$ cat src/rtl/sample_discriminator_config_sequencer.sv
// Stages discriminator config words and commits dirty registers as single AXIS beats.
// Optional handshake timeout: SAMPLE_DISCRIMINATOR_CONFIG_SEQ_TIMEOUT_EN.
module sample_discriminator_config_sequencer #(
    parameter int CHANNELS       = 8,
    parameter int TX_CHANNELS    = 8,
    parameter int SAMPLE_WIDTH   = 16,
    parameter int TIMER_BITS     = 6,
    parameter int SOURCE_BITS    = $clog2(CHANNELS + TX_CHANNELS),
    parameter int TIMEOUT_CYCLES = 1024
) (
    input  logic                                 ps_clk,
    input  logic                                 ps_reset,
    input  logic [43:0]                          ps_cmd_data,
    input  logic                                 ps_cmd_valid,
    output logic                                 ps_cmd_ready,
    output logic [2*CHANNELS*SAMPLE_WIDTH-1:0]   ps_thresholds_data,
    output logic                                 ps_thresholds_valid,
    output logic                                 ps_thresholds_last,
    input  logic                                 ps_thresholds_ready,
    output logic [3*CHANNELS*TIMER_BITS-1:0]     ps_delays_data,
    output logic                                 ps_delays_valid,
    output logic                                 ps_delays_last,
    input  logic                                 ps_delays_ready,
    output logic [CHANNELS*SOURCE_BITS-1:0]      ps_trigger_select_data,
    output logic                                 ps_trigger_select_valid,
    output logic                                 ps_trigger_select_last,
    input  logic                                 ps_trigger_select_ready,
    output logic [CHANNELS-1:0]                  ps_bypass_discriminator_data,
    output logic                                 ps_bypass_discriminator_valid,
    output logic                                 ps_bypass_discriminator_last,
    input  logic                                 ps_bypass_discriminator_ready,
    output logic                                 busy,
    output logic                                 commit_done,
    output logic [1:0]                           error,
    output logic [15:0]                          commit_count
);

    localparam int THR_W  = 2 * CHANNELS * SAMPLE_WIDTH;
    localparam int DLY_W  = 3 * CHANNELS * TIMER_BITS;
    localparam int SRC_W  = CHANNELS * SOURCE_BITS;
    localparam int BYP_W  = CHANNELS;
    localparam int THR_N  = (THR_W + 31) / 32;
    localparam int DLY_N  = (DLY_W + 31) / 32;
    localparam int SRC_N  = (SRC_W + 31) / 32;
    localparam int BYP_N  = (BYP_W + 31) / 32;
    localparam int TCNT_W = $clog2(TIMEOUT_CYCLES + 1);

    typedef enum logic [2:0] {
        S_IDLE, S_THR, S_DLY, S_SRC, S_BYP, S_DONE
    } state_t;

    state_t              state_q, state_d;
    logic [THR_W-1:0]    thr_q, thr_d;
    logic [DLY_W-1:0]    dly_q, dly_d;
    logic [SRC_W-1:0]    src_q, src_d;
    logic [BYP_W-1:0]    byp_q, byp_d;
    logic [3:0]          dirty_q, dirty_d;
    logic [1:0]          err_q, err_d;
    logic [15:0]         cnt_q, cnt_d;
    logic                tmo_q, tmo_d;
    logic [TCNT_W-1:0]   tcnt_q, tcnt_d;

    logic [THR_N*32-1:0] thr_pad;
    logic [DLY_N*32-1:0] dly_pad;
    logic [SRC_N*32-1:0] src_pad;
    logic [BYP_N*32-1:0] byp_pad;
    logic [1:0]          op;
    logic [1:0]          sel;
    logic [31:0]         payload;
    int                  widx;
    logic                hs;
    logic [3:0]          send_bit;
    logic                tmo_hit;

    function automatic state_t first_dirty(input logic [3:0] d);
        if (d[0])      return S_THR;
        else if (d[1]) return S_DLY;
        else if (d[2]) return S_SRC;
        else if (d[3]) return S_BYP;
        else           return S_DONE;
    endfunction

    assign op      = ps_cmd_data[43:42];
    assign sel     = ps_cmd_data[41:40];
    assign widx    = int'(ps_cmd_data[39:32]);
    assign payload = ps_cmd_data[31:0];

    assign ps_cmd_ready = (state_q == S_IDLE) & ~ps_reset;

    assign ps_thresholds_valid           = (state_q == S_THR);
    assign ps_delays_valid               = (state_q == S_DLY);
    assign ps_trigger_select_valid       = (state_q == S_SRC);
    assign ps_bypass_discriminator_valid = (state_q == S_BYP);
    assign ps_thresholds_last            = ps_thresholds_valid;
    assign ps_delays_last                = ps_delays_valid;
    assign ps_trigger_select_last        = ps_trigger_select_valid;
    assign ps_bypass_discriminator_last  = ps_bypass_discriminator_valid;
    assign ps_thresholds_data            = thr_q;
    assign ps_delays_data                = dly_q;
    assign ps_trigger_select_data        = src_q;
    assign ps_bypass_discriminator_data  = byp_q;

    assign busy         = (state_q != S_IDLE);
    assign commit_done  = (state_q == S_DONE);
    assign error        = err_q;
    assign commit_count = cnt_q;

`ifdef SAMPLE_DISCRIMINATOR_CONFIG_SEQ_TIMEOUT_EN
    assign tmo_hit = (tcnt_q == TCNT_W'(TIMEOUT_CYCLES - 1));
`else
    assign tmo_hit = 1'b0;
`endif

    always_comb begin
        hs       = 1'b0;
        send_bit = 4'b0000;
        unique case (state_q)
            S_THR: begin
                hs       = ps_thresholds_ready;
                send_bit = 4'b0001;
            end
            S_DLY: begin
                hs       = ps_delays_ready;
                send_bit = 4'b0010;
            end
            S_SRC: begin
                hs       = ps_trigger_select_ready;
                send_bit = 4'b0100;
            end
            S_BYP: begin
                hs       = ps_bypass_discriminator_ready;
                send_bit = 4'b1000;
            end
            default: begin
                hs       = 1'b0;
                send_bit = 4'b0000;
            end
        endcase
    end

    always_comb begin
        state_d = state_q;
        dirty_d = dirty_q;
        err_d   = err_q;
        cnt_d   = cnt_q;
        tmo_d   = tmo_q;
        tcnt_d  = '0;
        thr_pad = '0;
        dly_pad = '0;
        src_pad = '0;
        byp_pad = '0;
        thr_pad[THR_W-1:0] = thr_q;
        dly_pad[DLY_W-1:0] = dly_q;
        src_pad[SRC_W-1:0] = src_q;
        byp_pad[BYP_W-1:0] = byp_q;

        unique case (state_q)
            S_IDLE: begin
                if (ps_cmd_valid && ps_cmd_ready) begin
                    unique case (op)
                        2'd0: begin
                            // Out-of-range word index flags an error and leaves staging alone
                            unique case (sel)
                                2'd0: if (widx < THR_N) begin
                                    thr_pad[widx*32 +: 32] = payload;
                                    dirty_d[0] = 1'b1;
                                end else err_d[0] = 1'b1;
                                2'd1: if (widx < DLY_N) begin
                                    dly_pad[widx*32 +: 32] = payload;
                                    dirty_d[1] = 1'b1;
                                end else err_d[0] = 1'b1;
                                2'd2: if (widx < SRC_N) begin
                                    src_pad[widx*32 +: 32] = payload;
                                    dirty_d[2] = 1'b1;
                                end else err_d[0] = 1'b1;
                                default: if (widx < BYP_N) begin
                                    byp_pad[widx*32 +: 32] = payload;
                                    dirty_d[3] = 1'b1;
                                end else err_d[0] = 1'b1;
                            endcase
                        end
                        2'd1: begin
                            state_d = first_dirty(dirty_q);
                            tmo_d   = 1'b0;
                        end
                        2'd2: dirty_d = 4'b0000;
                        default: err_d = 2'b00;
                    endcase
                end
            end
            S_THR, S_DLY, S_SRC, S_BYP: begin
                if (hs) begin
                    dirty_d = dirty_q & ~send_bit;
                    state_d = first_dirty(dirty_d);
                end else if (tmo_hit) begin
                    err_d[1] = 1'b1;
                    tmo_d    = 1'b1;
                    state_d  = S_DONE;
                end else begin
                    tcnt_d = tcnt_q + 1'b1;
                end
            end
            S_DONE: begin
                if (!tmo_q) cnt_d = cnt_q + 16'd1;
                state_d = S_IDLE;
            end
            default: state_d = S_IDLE;
        endcase

        thr_d = thr_pad[THR_W-1:0];
        dly_d = dly_pad[DLY_W-1:0];
        src_d = src_pad[SRC_W-1:0];
        byp_d = byp_pad[BYP_W-1:0];
    end

    always_ff @(posedge ps_clk) begin
        if (ps_reset) begin
            state_q <= S_IDLE;
            thr_q   <= '0;
            dly_q   <= '0;
            src_q   <= '0;
            byp_q   <= '1;
            dirty_q <= 4'b1111;
            err_q   <= 2'b00;
            cnt_q   <= 16'd0;
            tmo_q   <= 1'b0;
            tcnt_q  <= '0;
        end else begin
            state_q <= state_d;
            thr_q   <= thr_d;
            dly_q   <= dly_d;
            src_q   <= src_d;
            byp_q   <= byp_d;
            dirty_q <= dirty_d;
            err_q   <= err_d;
            cnt_q   <= cnt_d;
            tmo_q   <= tmo_d;
            tcnt_q  <= tcnt_d;
        end
    end

endmodule

$ cat config.mk
export PLATFORM = ihp-sg13g2
export DESIGN_NAME = sample_discriminator_config_sequencer
export DESIGN_NICKNAME = d
export VERILOG_FILES = /design/src/rtl/sample_discriminator_config_sequencer.sv
export SDC_FILE = /design/constraint.sdc
export NUM_CORES = 1
export LEC_CHECK = 0
export BUFFER_PORTS_ARGS = -buffer_cell sg13g2_buf_2
export CORE_ASPECT_RATIO = 0.6
export CORE_MARGIN = 24
export CORE_UTILIZATION = 30
export CTS_CLUSTER_DIAMETER = 60
export CTS_CLUSTER_SIZE = 4
export DETAILED_ROUTE_END_ITERATION = 10
export PLACE_DENSITY = 0.57
export RECOVER_POWER = 50
export SYNTH_ARGS = -nofsm -noshare
export SYNTH_HDL_FRONTEND = slang
export SYNTH_SLANG_ARGS = --single-unit
$ cat constraint.sdc
create_clock -name ps_clk -period 3.1 [get_ports ps_clk]
set_input_delay 0.155 -clock ps_clk [delete_from_list [all_inputs] [get_ports ps_clk]]
set_output_delay 0.155 -clock ps_clk [all_outputs]
set_load 0.005 [all_outputs]
# Word-level counts from Yosys, hierarchy flattened
# Cells that the tools add are included.
classes:
  add_sub_neg: 2
  magnitude_cmp: 3
  eq_ne: 23
  shifts: 6
  n_mux: 34
  bitwise_logic: 6
  n_reduce_logical: 19
ops:
  columns: ["op", "n"]
  rows:
  - ["256-bit bitwise mux", 1]
  - ["32-bit by 33-bit variable shift with 256-bit output, first input constant", 1]
  - ["32-bit by 33-bit indexed part select with 256-bit output", 1]
  - ["160-bit bitwise mux", 1]
  - ["32-bit by 33-bit variable shift with 160-bit output, first input constant", 1]
  - ["32-bit by 33-bit indexed part select with 160-bit output", 1]
  - ["32-bit bitwise mux", 2]
  - ["13-bit negation with 33-bit output", 1]
  - ["32-bit by 33-bit variable shift with 32-bit output, first input constant", 1]
  - ["32-bit by 33-bit indexed part select with 32-bit output", 1]
  - ["6-bit AND reduction", 5]
  - ["3-bit 2-to-1 mux", 9]
  - ["3-bit != test, second input constant", 9]
  - ["5-bit AND reduction", 4]
  - ["16-bit by 1-bit adder with 16-bit output, second input constant", 1]
  - ["4-bit case mux with 2 select lines", 2]
  - ["4-bit case mux with 4 select lines", 1]
  - ["1-bit 2-to-1 mux", 12]
  - ["8-bit by 1-bit < comparator with 1-bit output, second input constant", 1]
  - ["8-bit by 3-bit < comparator with 1-bit output, second input constant", 1]
  - ["8-bit by 4-bit < comparator with 1-bit output, second input constant", 1]
  - ["4-bit 2-to-1 mux", 2]
  - ["3-bit by 2-bit equality test with 1-bit output, second input constant", 2]
  - ["3-bit equality test, second input constant", 2]
  - ["other kinds (23)", 30]
word_totals:
  register_bits: 464
  inputBits: 51
  out_inout_bits: 469

# Logic depth before layout (Yosys ltp)
# Gate-level depths: netlist of the first run.
depth:
  word_depth: 10
  mapped_depth: 12
  mapped_depth_nobuf: 6

# Least setup slack after synthesis of the first run
# OpenSTA, ideal clock, no wires.
synth_timing:
  path_type: "reg-to-reg"
  startpoint: "register state_q[2]"
  endpoint: "register dly_q[40], in the netlist ps_delays_data[40]"
  t_arrival_ns: 1.234
  path_slack_ns: 1.738
  path_stages_with_launch: 11
  path_buffers: 4
  cell_sequence: "dfrbpq_1 -> buf_16 -> nor3_2 -> nand2_2 -> buf_4 -> nor3_2 -> and4_1 -> buf_8 -> buf_16 -> nand2_2 -> a21oi_2"
synth_via:
  elab_chain_len: 4
synth_rtl:
  columns: ["item", "line", "rtl"]
  rows:
  - ["from (decl)", "52", "state_t state_q, state_d;"]
  - ["from (signal assigned)", "229", "state_q <= state_d;"]
  - ["3-bit zero test *", "88, 157", null]
  - ["1-bit bitwise AND", "88", "assign ps_cmd_ready = (state_q == S_IDLE) & ~ps_reset;"]
  - ["1-bit logical AND", "159", "if (ps_cmd_valid && ps_cmd_ready) begin"]
  - ["5-bit AND reduction (no line) *", null, null]
  - ["to (signal assigned)", "231", "dly_q <= dly_d;"]
  - ["to (decl)", "54", "logic [DLY_W-1:0] dly_q, dly_d;"]
# Mark *: on every way between the ends. The rest lies on a longest branch, timed or not.
# A chain may end at the register's enable or synchronous reset.

# Final worst setup path of the first run
layout_timing:
  startpoint: "register state_q[1]"
  endpoint: "register dly_q[124], in the netlist ps_delays_data[124]"
# The elaborated chain is that of the path after synthesis.

==> results of run 1 <==
Yosys cell counts (11+ instances only):
cell type / number / area (um2)
a21oi_1: 150 / 1360
a21oi_2: 60 / 871
buf_1: 125 / 907
buf_2: 35 / 318
buf_4: 39 / 566
buf_8: 43 / 1010
dfrbpq_1: 464 / 22700
inv_1: 13 / 70.8
nand2_1: 388 / 2820
nand2_2: 61 / 664
nand2b_1: 46 / 417
nand3_1: 35 / 318
nand3b_1: 245 / 3110
nand4_1: 11 / 120
nor2_1: 38 / 276
nor2b_1: 39 / 354
o21ai_1: 260 / 2360
or2_1: 11 / 99.8
xor2_1: 11 / 160
timing repair:
action	in CTS	in global routing
hold endpoints to repair	37	0
resized for setup	0	0
hold buffers	23	0
cell type report:
cell class                 instances  area, um2  share of cell area
multi-input combinational       1416      13700               0.252
clock inverter                     5       32.7            0.000603
tie                              465       3370              0.0623
clock buffer                     177       8030               0.148
timing repair buffer             808       6280               0.116
sequential                       464      22700               0.419
inverter                          13       70.8             0.00131
final timing paths:
| path | from | end | slack (ns) | depth (start not counted) |
|---|---|---|---|---|
| worst max-delay path | state_q[1] | ps_delays_data[124] | 0.79 | 7 |
| worst min-delay path | ps_cmd_data[12] | ps_delays_data[12] | 0.07 | 3 |
| worst max register to register | state_q[1] | ps_delays_data[124] | 0.79 | 7 |
| worst min register to register | ps_trigger_select_data[6] | ps_trigger_select_data[6] | 0.29 | 2 |
layout by cell type (no fill, tap or decap):
master and n:
nand2_2 61, tielo 1, a22oi_1 3, buf_1 702
dfrbpq_1 464, o21ai_1 260, a21oi_2 60, buf_2 76
dlygate4sd3_1 23, nor4_1 4, nand3b_1 245, and4_1 7
and3_1 4, nor4_2 1, buf_4 5, mux2_1 1
inv_1 15, nor2_2 2, a21o_1 2, nor2_1 38
or2_1 11, buf_16 177, nor3_1 10, xor2_1 11
nand3_1 35, buf_8 2, a221oi_1 1, a21oi_1 150
or3_1 3, tiehi 464, xnor2_1 8, nand2_1 388
nand2b_1 46, nor2b_1 39, or4_1 1, inv_2 3
and2_1 10, nor3_2 4, nand4_1 11
power groups by stage:
stage	logic [uW]	registers (uW)	clock network [uW]
CTS	453	8110	11200
floorplan	296	8160	0
global placement	437	8170	0
detailed placement	433	8170	0
finish	456	8110	11100
global route	507	8110	11500
critical path, stage by stage, from the launching register on:
cell      delay, ns
dfrbpq_1       0.23
nor3_1         0.44
nand2_2        0.26
nor2_2         0.18
nand4_1        0.46
buf_2          0.28
buf_1          0.18
o21ai_1        0.12
sequential cells by signal (all words and copies together) (netlist names):
name,count
ps_thresholds_data,256
dirty_q,4
state_q,3
error,1
ps_trigger_select_data,32
ps_delays_data,144
commit_count,16
ps_bypass_discriminator_data,8
kinds of logic (layout without fill, tap and decap cells):
group,count (synthesis),in the layout,synth area share
AO/OA/AOI/OAI,476,476,0.118
AND/OR/NAND/NOR,920,920,0.220
XOR/XNOR,19,19,0.00696
multiplexers,1,1,0.000458
flip-flops,464,464,0.574
buffers and inverters,262,1003,0.0806
other,2,465,0.000366
routing by layer:
| layer | global-route usage | part of all wire | up-vias |
|---|---|---|---|
| Metal1 | - | - | 9503 |
| Metal4 | 0.0000491 | 0.014 | 6 |
| Metal3 | 0.162 | 0.49 | 223 |
| Metal5 | 0 | 0.00035 | - |
| Metal2 | 0.195 | 0.49 | 8474 |
per-stage QoR:
step           utilization  area [um2]  setup WS (ns)  instances
4_1_cts              0.425       55000          0.997       3348
2_1_floorplan            -       43000           1.74       2607
6_report             0.419       54200          0.786       3348
5_1_grt              0.419       54200          0.595       3348
3_5_place_dp         0.360       46600          0.799       3143
3_3_place_gp         0.360       46600          0.791       3143
==> impl_metrics.py, run 1 <==
metrics = {
    "run_status": {
        "status": "finished with violations",
        "violations": "max-fanout violations",
    },
    "die": {
        "ios": 520,
        "dieArea_um2": 170000,
        "die_w_um": 517,
        "taps": 0,
        "core_um2": 129000,
        "row_count": 73,
        "initial_utilization": 0.306,
        "die_h_um": 329,
    },
    "logic_synthesis": {
        "synth_seq_area_share": 0.574,
        "synth-main-ff-cell": "dfrbpq_1",
        "ys_warn_count": 1,
        "synth_cells": 2144,
        "synth_cell_types": 37,
        "ys_ff_latch": 464,
        "syn_area_um2": 39600,
        "syn_avg_cell_area_um2": 18.5,
    },
    "power_and_ir_drop": {
        "p_leak_uw": 5.05,
        "swShare": 0.161,
        "power.switching_uw": 3180,
        "p_total_uw": 19700,
        "cellPowerDensity_nw_per_um2": 364,
        "pwr-share-comb": 0.023,
        "seqPwrFrac": 0.412,
        "pwr-share-clk": 0.565,
        "intPower_uw": 16500,
        "ir_drop_uv": 7800,
    },
    "placed_design": {
        "port_buffers": 518,
        "dp_hpwl_um": 95400,
        "gp_congestion": 0.549,
    },
    "min_path": {
        "hold_path.class": "in2reg",
    },
    "detailed_routing": {
        "first_pass_iters": 5,
        "drc": 0,
        "drt_iter0_markers": 810,
        "vias": 18200,
        "ant_nets": 0,
        "wl_metal3_um": 59300,
        "drt-total-wl_um": 120000,
        "metal4WireLength_um": 1720,
        "wl_metal2_um": 58900,
        "wire_per_inst_um": 35.8,
        "viasPerCell": 5.44,
    },
    "cells_and_area": {
        "n_antenna_cell": 0,
        "fill_cells": 7929,
        "layout-drive-gt1-share": 0.117,
        "final_nets": 3386,
        "area_growth_pct": 36.8,
    },
    "job": {
        "cap_violations": 0,
    },
    "clocking": {
        "htree_levels": 5,
        "cts-root-buf": "buf_16",
        "clock_sinks": 464,
        "clk_latency_ns": 0.39,
        "cts_tree": "done",
        "clkSlewWorstSetupHoldPaths_ns": 0.02,
        "clock_path_buffers": 4,
        "postCtsSetupBuffers": 0,
        "cts_made_buffers": 167,
    },
    "setup_path": {
        "crit_path_end_kind": "flip-flop",
        "critical_path_required_ns": 3.35,
        "worstPathArrival_ns": 2.56,
        "start_kind": "flip-flop",
        "crit_type": "reg2reg",
        "path_max_fanout": 8,
    },
    "global_routing": {
        "grt.total_usage": 0.0887,
        "grt_pass1_vias": 19400,
        "grt_pass1_wl_um": 166000,
        "antenna_found_initial": 1,
        "grt_max_degree": 17,
        "grt.overflow.total": 0,
    },
    "sta": {
        "rsz0062_at_grt": "no",
        "period_share": 0.747,
        "worst_clock_skew_ns": 0.00880,
        "holdWs_ns": 0.0664,
        "max_slew.worst_pin.slew_ns": 0.811,
        "slew_violations": 0,
        "hold_viol": 0,
        "setup_viol": 0,
        "tns_ns": 0,
        "fmax_mhz": 432,
        "drv_fanout": 1,
        "slew-limit-headroom": 0.677,
        "period_needed_ns": 2.31,
    },
}
(Power assumes the default switching activity.)
==> run 2, diff against run 1 <==
clock period = 2.37 ns   (was 3.1 ns; I/O delays follow)
==> run 2 against run 1 <==
  * The flow still finishes with violations (max-fanout violations)
  * Worst setup slack lost 0.46 ns
  * Sequential cell count is the same
  * Non-clock buffer count grew 30
  * Utilization grew 0.41 points
  * Final cell count grew 0.93%
  * Cell area grew 0.98%
  * Clock power grew 32%
  * First-iteration DRC count shrank 5.3%
  * Register-to-register slack lost 0.45 ns
  * Sequential power grew 31%
==> impl_metrics.py, run 2 (synthesis results as in run 1) <==
metrics = {
    "clocking": {
        "clock_path_buffers": 4,
        "cts_tree": "done",
        "cts-root-buf": "buf_16",
        "cts_made_buffers": 168,
        "clkSlewWorstSetupHoldPaths_ns": 0.02,
        "htree_levels": 5,
        "clk_latency_ns": 0.39,
        "postCtsSetupBuffers": 0,
        "clock_sinks": 464,
    },
    "cells_and_area": {
        "area_growth_pct": 38.1,
        "largest_register_ffs": 256,
        "finalNonFillerCells": 3379,
        "n_antenna_cell": 0,
        "layout-drive-gt1-share": 0.125,
        "final_cell_mix": "694 x buf_1, 464 x dfrbpq_1, 464 x tiehi, 388 x nand2_1, 260 x o21ai_1",
        "final_nets": 3417,
        "final_common_cell": "buf_1",
    },
    "setup_path": {
        "worstPathArrival_ns": 2.29,
        "rr_endpoint": "ps_thresholds_data[94]",
        "crit_type": "in2reg",
        "critical_path.top_delay_family": "simple AND/OR/NAND/NOR gates",
        "path_max_fanout": 8,
        "critical_path_required_ns": 2.62,
        "ff2ff_path_depth": 7,
        "cpPeakStageDelay_ns": 0.38,
        "crit_chain": "dlygate4sd3_1 > buf_2 > nor2b_1 > buf_1 > nand4_1 > nor3_1 > nand2_1 > buf_8 > buf_1 > o21ai_1",
        "crit_top_cell": "buf_1",
        "regToRegSetupSlack_ns": 0.34,
        "crit_slowest_cell": "nand2_1",
        "cp.buffers_inverters": 5,
        "crit_path_end_kind": "flip-flop",
        "start_kind": "primary input",
        "worst_r2r_startpoint": "state_q[1]",
    },
    "global_routing": {
        "grt.overflow.total": 0,
        "antenna_found_initial": 0,
        "grt_max_degree": 17,
        "grt_pass1_wl_um": 167000,
        "grt.total_usage": 0.0891,
        "grt_pass1_vias": 19500,
    },
    "sta": {
        "tns_ns": 0,
        "period_needed_ns": 2.04,
        "slew_violations": 0,
        "fmax_mhz": 490,
        "drv_fanout": 1,
        "rsz0062_at_grt": "no",
        "setup_slack_ns": 0.327,
        "max_slew.worst_pin.slew_ns": 0.416,
        "setup_viol": 0,
        "slew-limit-headroom": 0.834,
        "hold_viol": 0,
        "worst_clock_skew_ns": 0.00754,
        "period_share": 0.862,
    },
    "die": {
        "taps": 0,
        "die_h_um": 329,
        "row_count": 73,
        "core_um2": 129000,
        "initial_utilization": 0.306,
        "dieArea_um2": 170000,
        "die_w_um": 517,
        "ios": 520,
    },
    "placed_design": {
        "gp_congestion": 0.548,
        "pre_cts_slack_ns": 0.301,
        "dp_cells": 3162,
        "port_buffers": 518,
        "dp_hpwl_um": 96100,
    },
    "detailed_routing": {
        "ant_nets": 0,
        "drt_iter0_markers": 767,
        "dr.max_layer_used": "Metal4",
        "wl_metal2_um": 60400,
        "vias": 18300,
        "first_pass_iters": 4,
        "viasPerCell": 5.41,
        "wl_metal3_um": 59100,
        "metal4WireLength_um": 1040,
        "wire_per_inst_um": 35.7,
        "drt-total-wl_um": 121000,
        "drc": 0,
    },
    "min_path": {
        "hold_path.class": "in2reg",
        "min_delay_worst_endpoint": "ps_thresholds_data[156]",
        "min-delay-start": "ps_cmd_data[28]",
        "hold-path-cell-count": 3,
    },
    "power_and_ir_drop": {
        "cellPowerDensity_nw_per_um2": 472,
        "p_total_uw": 25800,
        "ir_drop_uv": 17300,
        "p_leak_uw": 5.00,
    },
    "job": {
        "cap_violations": 0,
    },
    "run_status": {
        "violations": "max-fanout violations",
        "status": "finished with violations",
    },
}
-- run 2: cell types whose count changed in the layout (fill, tap and decap cells not counted), sizes merged --
cell,change
buf,+19
dlygate4sd3,+11
inv,+1
-- run 2: cell type report --
type / count / area, um2
clock inverter: 6 / 43.5
tie: 465 / 3370
timing repair buffer: 838 / 6800
multi-input combinational: 1416 / 13700
inverter: 13 / 70.8
sequential: 464 / 22700
clock buffer: 177 / 8030
fill: 7976 / 74700
-- run 2: repair_timing --
| item | CTS | global route |
|---|---|---|
| gates resized for setup | 0 | 0 |
| hold endpoints to repair | 100 | 0 |
| hold buffers | 34 | 0 |
-- run 2: report_power, final --
group	switching, uW	internal (uW)
Clock	3760	10800
Sequential	6.97	10600
Combinational	401	207
Total	4160	21600
-- run 2: worst min-delay path: cells and delay by family --
family	cells	cell delay (ns)
simple gates	1	0.07
compound gates	1	0.05
buf+inv	1	0.16
-- run 2: how the worst max path moves through the flow --
stage | startpoint | to | slack, ns | depth (start not counted)
global placement | ps_cmd_valid | ps_thresholds_data[93] | 0.29 | 9
detailed placement | ps_cmd_valid | ps_thresholds_data[94] | 0.30 | 9
global route | state_q[1] | ps_thresholds_data[123] | 0.15 | 9
floorplan | state_q[2] | ps_delays_data[40] | 1.01 | 10
CTS | state_q[1] | ps_thresholds_data[94] | 0.34 | 7
finish | ps_cmd_valid | ps_thresholds_data[94] | 0.33 | 10
-- run 2: layer usage --
metal | track usage | vias up
Metal5 | 0 | -
Metal4 | 0.000319 | 0
Metal1 | - | 9565
Metal3 | 0.161 | 150
Metal2 | 0.198 | 8566
-- run 2: per-stage QoR --
step	utilization	cell area, um2	hold slack [ns]
global route	0.423	54700	0.0167
global placement	0.363	46900	0.283
CTS	0.429	55600	0.00632
detailed placement	0.363	46900	0.285
floorplan	-	43000	0.235
finish	0.423	54700	0.0516
